$ cat config.mk
export PLATFORM = ihp-sg13g2
export DESIGN_NAME = gesture_box_locator
export DESIGN_NICKNAME = d
export VERILOG_FILES = /design/src/rtl/gesture_box_locator.sv
export SDC_FILE = /design/constraint.sdc
export NUM_CORES = 1
export LEC_CHECK = 0
export ABC_AREA = 1
export ABC_CLOCK_PERIOD_IN_PS = 2350
export BUFFER_PORTS_ARGS = -buffer_cell sg13g2_buf_1
export CORE_UTILIZATION = 34
export DETAILED_ROUTE_END_ITERATION = 8
export SYNTH_ARGS = -nofsm -noshare
export SYNTH_HDL_FRONTEND = slang
export SYNTH_SLANG_ARGS = --single-unit
$ cat constraint.sdc
create_clock -name clk -period 2.35 [get_ports clk]
set_clock_uncertainty 0.1 [all_clocks]
set_input_delay 0.235 -clock clk [delete_from_list [all_inputs] [get_ports clk]]
set_output_delay 0.235 -clock clk [all_outputs]
set_load 0.01 [all_outputs]
$ cat src/rtl/gesture_box_locator.sv
// Per-frame bounding-box locator: tracks min/max of accepted skin-mask pixels inside the ROI and latches box + centre on frame_sync rising edges.
// Optional horizontal run filter (adds one pipeline stage) is enabled by defining BOX_RUN_FILTER_EN.
module gesture_box_locator #(
    parameter int X_MIN      = 100,
    parameter int X_MAX      = 500,
    parameter int Y_MIN      = 0,
    parameter int Y_MAX      = 400,
    parameter int MIN_PIXELS = 64,
    parameter int MISS_LIMIT = 8,
    parameter int RUN_LEN    = 4
) (
    input  logic        clk,
    input  logic        rst_n,
    input  logic        frame_sync,
    input  logic        pix_valid,
    input  logic [11:0] lcd_x,
    input  logic [11:0] lcd_y,
    input  logic        mask_bit,
    output logic [9:0]  x_min_locate,
    output logic [9:0]  x_max_locate,
    output logic [9:0]  y_min_locate,
    output logic [9:0]  y_max_locate,
    output logic [9:0]  centre_x,
    output logic [9:0]  centre_y,
    output logic        box_valid
);

    localparam int IncW = $clog2(RUN_LEN + 1);

    logic        sync_q;
    logic        sync_qq;
    logic        pixValid_q;
    logic        mask_q;
    logic [11:0] lcdX_q;
    logic [11:0] lcdY_q;

    always_ff @(posedge clk or negedge rst_n) begin
        if (!rst_n) begin
            sync_q     <= 1'b0;
            sync_qq    <= 1'b0;
            pixValid_q <= 1'b0;
            mask_q     <= 1'b0;
            lcdX_q     <= '0;
            lcdY_q     <= '0;
        end else begin
            sync_q     <= frame_sync;
            sync_qq    <= sync_q;
            pixValid_q <= pix_valid;
            mask_q     <= mask_bit;
            lcdX_q     <= lcd_x;
            lcdY_q     <= lcd_y;
        end
    end

    logic inRoi;
    logic cand;
    logic frameEdge;

    always_comb begin
        inRoi = (int'(lcdX_q) >= X_MIN) && (int'(lcdX_q) <= X_MAX) &&
                (int'(lcdY_q) >= Y_MIN) && (int'(lcdY_q) <= Y_MAX) &&
                (lcdX_q < 12'd1024) && (lcdY_q < 12'd1024);
        cand      = pixValid_q && mask_q && inRoi;
        frameEdge = sync_q && !sync_qq;
    end

    logic            acc;
    logic [9:0]      accXlo;
    logic [9:0]      accXhi;
    logic [9:0]      accY;
    logic [IncW-1:0] accInc;
    logic            accEdge;

`ifdef BOX_RUN_FILTER_EN
    logic [IncW-1:0] runCnt_q;
    logic [IncW-1:0] runCnt_d;
    logic [11:0]     prevY_q;
    logic            runCont;
    logic            runFirst;
    logic            fAcc_q;
    logic            fEdge_q;
    logic [9:0]      fXlo_q;
    logic [9:0]      fXhi_q;
    logic [9:0]      fY_q;
    logic [IncW-1:0] fInc_q;

    // The completing pixel back-fills the whole run, so its left edge is RUN_LEN-1 columns earlier.
    always_comb begin
        runCont  = (runCnt_q != '0) && (lcdY_q == prevY_q);
        runCnt_d = '0;
        if (cand) begin
            if (!runCont) begin
                runCnt_d = IncW'(1);
            end else if (int'(runCnt_q) < RUN_LEN) begin
                runCnt_d = runCnt_q + IncW'(1);
            end else begin
                runCnt_d = runCnt_q;
            end
        end
        runFirst = cand && (int'(runCnt_d) == RUN_LEN) &&
                   !(runCont && (int'(runCnt_q) == RUN_LEN));
    end

    always_ff @(posedge clk or negedge rst_n) begin
        if (!rst_n) begin
            runCnt_q <= '0;
            prevY_q  <= '0;
            fAcc_q   <= 1'b0;
            fEdge_q  <= 1'b0;
            fXlo_q   <= '0;
            fXhi_q   <= '0;
            fY_q     <= '0;
            fInc_q   <= '0;
        end else begin
            runCnt_q <= runCnt_d;
            if (pixValid_q) begin
                prevY_q <= lcdY_q;
            end
            fAcc_q  <= cand && (int'(runCnt_d) >= RUN_LEN);
            fEdge_q <= frameEdge;
            fXhi_q  <= lcdX_q[9:0];
            fXlo_q  <= runFirst ? (lcdX_q[9:0] - 10'(RUN_LEN - 1)) : lcdX_q[9:0];
            fY_q    <= lcdY_q[9:0];
            fInc_q  <= runFirst ? IncW'(RUN_LEN) : IncW'(1);
        end
    end

    assign acc     = fAcc_q;
    assign accXlo  = fXlo_q;
    assign accXhi  = fXhi_q;
    assign accY    = fY_q;
    assign accInc  = fInc_q;
    assign accEdge = fEdge_q;
`else
    assign acc     = cand;
    assign accXlo  = lcdX_q[9:0];
    assign accXhi  = lcdX_q[9:0];
    assign accY    = lcdY_q[9:0];
    assign accInc  = IncW'(1);
    assign accEdge = frameEdge;
`endif

    logic [9:0]  wXmin_q, wXmax_q, wYmin_q, wYmax_q;
    logic [9:0]  wXmin_d, wXmax_d, wYmin_d, wYmax_d;
    logic [19:0] pixCnt_q;
    logic [19:0] pixCnt_d;
    logic [20:0] cntSum;

    // On a frame edge the working set restarts, and a pixel arriving in that cycle seeds the new frame.
    always_comb begin
        cntSum   = {1'b0, pixCnt_q} + 21'(accInc);
        wXmin_d  = wXmin_q;
        wXmax_d  = wXmax_q;
        wYmin_d  = wYmin_q;
        wYmax_d  = wYmax_q;
        pixCnt_d = pixCnt_q;
        if (accEdge) begin
            wXmin_d  = 10'h3FF;
            wXmax_d  = '0;
            wYmin_d  = 10'h3FF;
            wYmax_d  = '0;
            pixCnt_d = '0;
            if (acc) begin
                wXmin_d  = accXlo;
                wXmax_d  = accXhi;
                wYmin_d  = accY;
                wYmax_d  = accY;
                pixCnt_d = 20'(accInc);
            end
        end else if (acc) begin
            if (accXlo < wXmin_q) wXmin_d = accXlo;
            if (accXhi > wXmax_q) wXmax_d = accXhi;
            if (accY < wYmin_q)   wYmin_d = accY;
            if (accY > wYmax_q)   wYmax_d = accY;
            pixCnt_d = cntSum[20] ? 20'hFFFFF : cntSum[19:0];
        end
    end

    logic       closePend_q;
    logic       closeOk_q;
    logic [9:0] cXmin_q, cXmax_q, cYmin_q, cYmax_q;

    always_ff @(posedge clk or negedge rst_n) begin
        if (!rst_n) begin
            wXmin_q     <= 10'h3FF;
            wXmax_q     <= '0;
            wYmin_q     <= 10'h3FF;
            wYmax_q     <= '0;
            pixCnt_q    <= '0;
            closePend_q <= 1'b0;
            closeOk_q   <= 1'b0;
            cXmin_q     <= '0;
            cXmax_q     <= '0;
            cYmin_q     <= '0;
            cYmax_q     <= '0;
        end else begin
            wXmin_q     <= wXmin_d;
            wXmax_q     <= wXmax_d;
            wYmin_q     <= wYmin_d;
            wYmax_q     <= wYmax_d;
            pixCnt_q    <= pixCnt_d;
            closePend_q <= accEdge;
            if (accEdge) begin
                closeOk_q <= int'(pixCnt_q) >= MIN_PIXELS;
                cXmin_q   <= wXmin_q;
                cXmax_q   <= wXmax_q;
                cYmin_q   <= wYmin_q;
                cYmax_q   <= wYmax_q;
            end
        end
    end

    logic [10:0] sumX;
    logic [10:0] sumY;
    logic [7:0]  missCnt_q;
    logic [7:0]  missCnt_d;

    always_comb begin
        sumX      = {1'b0, cXmin_q} + {1'b0, cXmax_q};
        sumY      = {1'b0, cYmin_q} + {1'b0, cYmax_q};
        missCnt_d = (missCnt_q == 8'hFF) ? missCnt_q : missCnt_q + 8'd1;
    end

    // All six coordinates update together from the snapshot so the overlay never sees a torn box.
    always_ff @(posedge clk or negedge rst_n) begin
        if (!rst_n) begin
            x_min_locate <= '0;
            x_max_locate <= '0;
            y_min_locate <= '0;
            y_max_locate <= '0;
            centre_x     <= '0;
            centre_y     <= '0;
            box_valid    <= 1'b0;
            missCnt_q    <= '0;
        end else if (closePend_q) begin
            if (closeOk_q) begin
                x_min_locate <= cXmin_q;
                x_max_locate <= cXmax_q;
                y_min_locate <= cYmin_q;
                y_max_locate <= cYmax_q;
                centre_x     <= sumX[10:1];
                centre_y     <= sumY[10:1];
                box_valid    <= 1'b1;
                missCnt_q    <= '0;
            end else begin
                box_valid <= 1'b0;
                missCnt_q <= missCnt_d;
                if (int'(missCnt_d) >= MISS_LIMIT) begin
                    x_min_locate <= '0;
                    x_max_locate <= '0;
                    y_min_locate <= '0;
                    y_max_locate <= '0;
                    centre_x     <= '0;
                    centre_y     <= '0;
                end
            end
        end
    end

endmodule

==> summary.txt <==
run status -> finished with violations
failing checks -> fanout limit
All-Layer GR Usage -> 6.02%
Syn Std Cell Area -> 0.0171 mm²
Worst Path Buf+Inv -> 5
CTS HTree Levels -> 5
Area contributors post-synth -> dfrbpq_1, nand2_1, o21ai_1
Reg with most FFs -> pixCnt_q
Unique masters post-synth -> 28
#FFs+latches synth -> 199
synth warn -> 1
initial antenna violation count -> 0
Placement Rows -> 58
Port Buffers -> 89
Mapped Nets -> 1130
clock latency on the worst-skew pair -> 0.37 ns
maximum clock rate -> 0.452 GHz
Logic pwr share -> 8.2%
simple-gate portion of the synthesized area -> 22.3%
largest fanout on the critical path -> 8
Wirelength per Cell -> 23.3 µm
PwrDens -> 437 mW/mm²
Max Cap Viol -> 0
Min Clock Period, post-route -> 2.21 ns
grt total ovfl -> 0
CTS max path bufs -> 3
Relative slew margins -> 85.0%
Starting Density -> 34.9%
Vias -> 7533
CTS root buf -> buf_8
biggest area consumer among synthesized cells -> dfrbpq_1
Final setup viols -> 0
Mapped Cells -> 1101
total I/O pin count -> 90
dpl hpwl -> 23.9 mm
crit path kind -> flip-flop to flip-flop
vias per cell -> 5.75
CP max stage cell -> dfrbpq_1
DR WL Metal4 -> 357 µm
Critical Path Max Stage Delay -> 0.20 ns
final net count -> 1334
DRT Pass-1 Iters -> 6
CTS sink count -> 199
max-fanout violation count -> 1
critical path startpoint category -> flip-flop
n_taps -> 0
clock-pin slew on the worst setup and hold paths -> 0.03 ns
RePlAce Congestion -> 0.497
post-synthesis sequential area ratio -> 56.9%
Worst VDD drop -> 0.0111 V
area delta synth->final -> 16.9%
1st-iter DRT viols -> 284
post-route ant nets -> 0
final-report hold violation count -> 0
Static Leak -> 1920 nW
Util after Layout -> 40.8%
setup ws final -> 0.140 ns
wire length on Metal3 -> 15.2 mm
area share of the largest cell type after synthesis -> 56.9%
die width -> 259 µm
ordered list of cells on the worst path -> nand2_1, nor3_2, nand2_1, nor2_1, inv_1, nor2_1, nand2_1, o21ai_1, nand4_1, nand2_1, buf_4, buf_8, buf_1, buf_2, nand2_1, o21ai_1
vias in the first global route -> 7986
CTS tree -> done
most frequent CP cell -> nand2_1
pre-CTS setup slack -> 0.0772 ns
Synth Area per Inst -> 15.6 µm²
total wire length -> 30.6 mm
arrival time worst endpoint -> 2.35 ns
Regs by FF count -> pixCnt_q: 20 flops, lcdX_q: 12 flops, lcdY_q: 12 flops
fin crit share -> 94.0%
diodes inserted -> 0
xor/xnor share of the synthesized area -> 1.78%
share of cells above drive strength 1 -> 7.40%
crit-path leading delay family -> simple AND/OR/NAND/NOR gates
CTS Buf Count -> 49
fin. max-slew vios -> 0
P_int -> 7.16 mW
largest net degree at the start of global routing -> 17
largest family of logic cells by synthesized area -> simple AND/OR/NAND/NOR gates
first-pass GRT wire length -> 49.4 mm
Largest register FFs -> 20
Slew @ Worst Pin -> 0.376 ns
Metal2 WL -> 15.0 mm
switching share of power -> 18.2%
compound-gate portion of the synthesized area -> 12.0%
crit end category -> flip-flop
DR DRC count -> 0
area of the core -> 0.0490 mm²
R2R Setup Slk -> 0.14 ns
sequential share of power -> 56.9%
Die Y -> 259 µm
switching power of the nets -> 1.60 mW
mux cell area share after synthesis -> 0%
area of the die -> 0.0673 mm²
Clock power frac -> 34.9%
Req. time, crit path -> 2.49 ns
Hold Crit Class -> flip-flop to flip-flop
## metal layers
layer   share of wire [%]  GRT usage (%)
Metal5              0.023              0
Metal4                1.2              0
Metal3                 50           11.1
Metal2                 49           13.2
## stage by stage
stage	setup TNS, ns	power (mW)	std cells	cell area, µm²	hold slack, ns
2_1_floorplan	0	5.46	1101	17100	0.0911
3_3_place_gp	0	5.68	1222	18000	0.0980
3_5_place_dp	0	5.70	1224	18000	0.100
4_1_cts	0	8.81	1307	20000	0.109
5_1_grt	-0.00370	9.07	1310	20000	0.114
6_report	0	8.75	1310	20000	0.108
## cell usage after synthesis, drive strengths merged
cell type	n
and2	6
nand3	61
a21oi	32
or2	1
xnor2	15
nand4	9
o21ai	164
nor2	71
buf	57
a22oi	16
nor3	10
or4	1
nor4	6
nor2b	2
dfrbpq	199
inv	130
a221oi	2
nand3b	4
a21o	6
nand2b	14
xor2	6
nand2	289
## cells by family (layout without fill, tap and decap cells)
| logic type | Yosys count | after routing |
|---|---|---|
| and+or+nand+nor | 474 | 474 |
| AOI/OAI and AO/OA | 220 | 220 |
| DFF | 199 | 199 |
| buffers and inverters | 187 | 396 |
| xor gates and xnor gates | 21 | 21 |
## worst paths after layout
path	startpoint	cells after the start	endpoint
worst min-delay path	sync_q	0	sync_qq
worst min register to register	sync_q	0	sync_qq
worst max register to register	missCnt_q[1]	16	y_min_locate[6]
max in group asynchronous	rst_n	4	centre_y[2]
worst max-delay path	missCnt_q[1]	16	y_min_locate[6]
min in group asynchronous	rst_n	2	missCnt_q[3]
## layout by cell type, fill, tap and decap left out, types with 5 or more instances in the layout
master | netlist | final
nand3_1 | 61 | 61
and2_1 | 6 | 6
o21ai_1 | 164 | 164
dlygate4sd3_1 | 0 | 27
nand2_1 | 261 | 261
nand2b_1 | 14 | 14
nand4_1 | 9 | 9
buf_16 | 1 | 16
nor3_1 | 6 | 5
a21o_1 | 6 | 6
xor2_1 | 6 | 6
buf_1 | 54 | 169
nand2_2 | 28 | 28
a21oi_1 | 32 | 32
buf_2 | 0 | 11
xnor2_1 | 15 | 15
nor4_1 | 6 | 6
a22oi_1 | 16 | 16
nor3_2 | 4 | 5
nor2_1 | 71 | 71
buf_8 | 1 | 34
dfrbpq_1 | 199 | 199
inv_1 | 129 | 136
## repair_timing
action                     in CTS  in global routing
setup endpoints to repair       0                 24
setup buffers                   0                  3
resized for setup               0                  4
hold buffers                   27                  0
hold endpoints to repair       27                  0
## power by group through the flow
stage               clock (mW)  sequential, mW  combinational [mW]
floorplan                    0            4.97               0.490
global placement             0            5.02               0.665
detailed placement           0            5.02               0.682
CTS                       3.11            4.98               0.715
global route              3.26            5.00               0.810
finish                    3.06            4.98               0.714
## final cells by class
class | instances | area [µm²]
Clock buffer | 49 | 1500
Clock inverter | 7 | 38.1
Fill cell | 3060 | 29000
Inverter | 130 | 709
Multi-Input combinational cell | 715 | 6190
Sequential cell | 199 | 9750
Timing Repair Buffer | 210 | 1820
No activity file was read; power rests on OpenSTA's default activity.
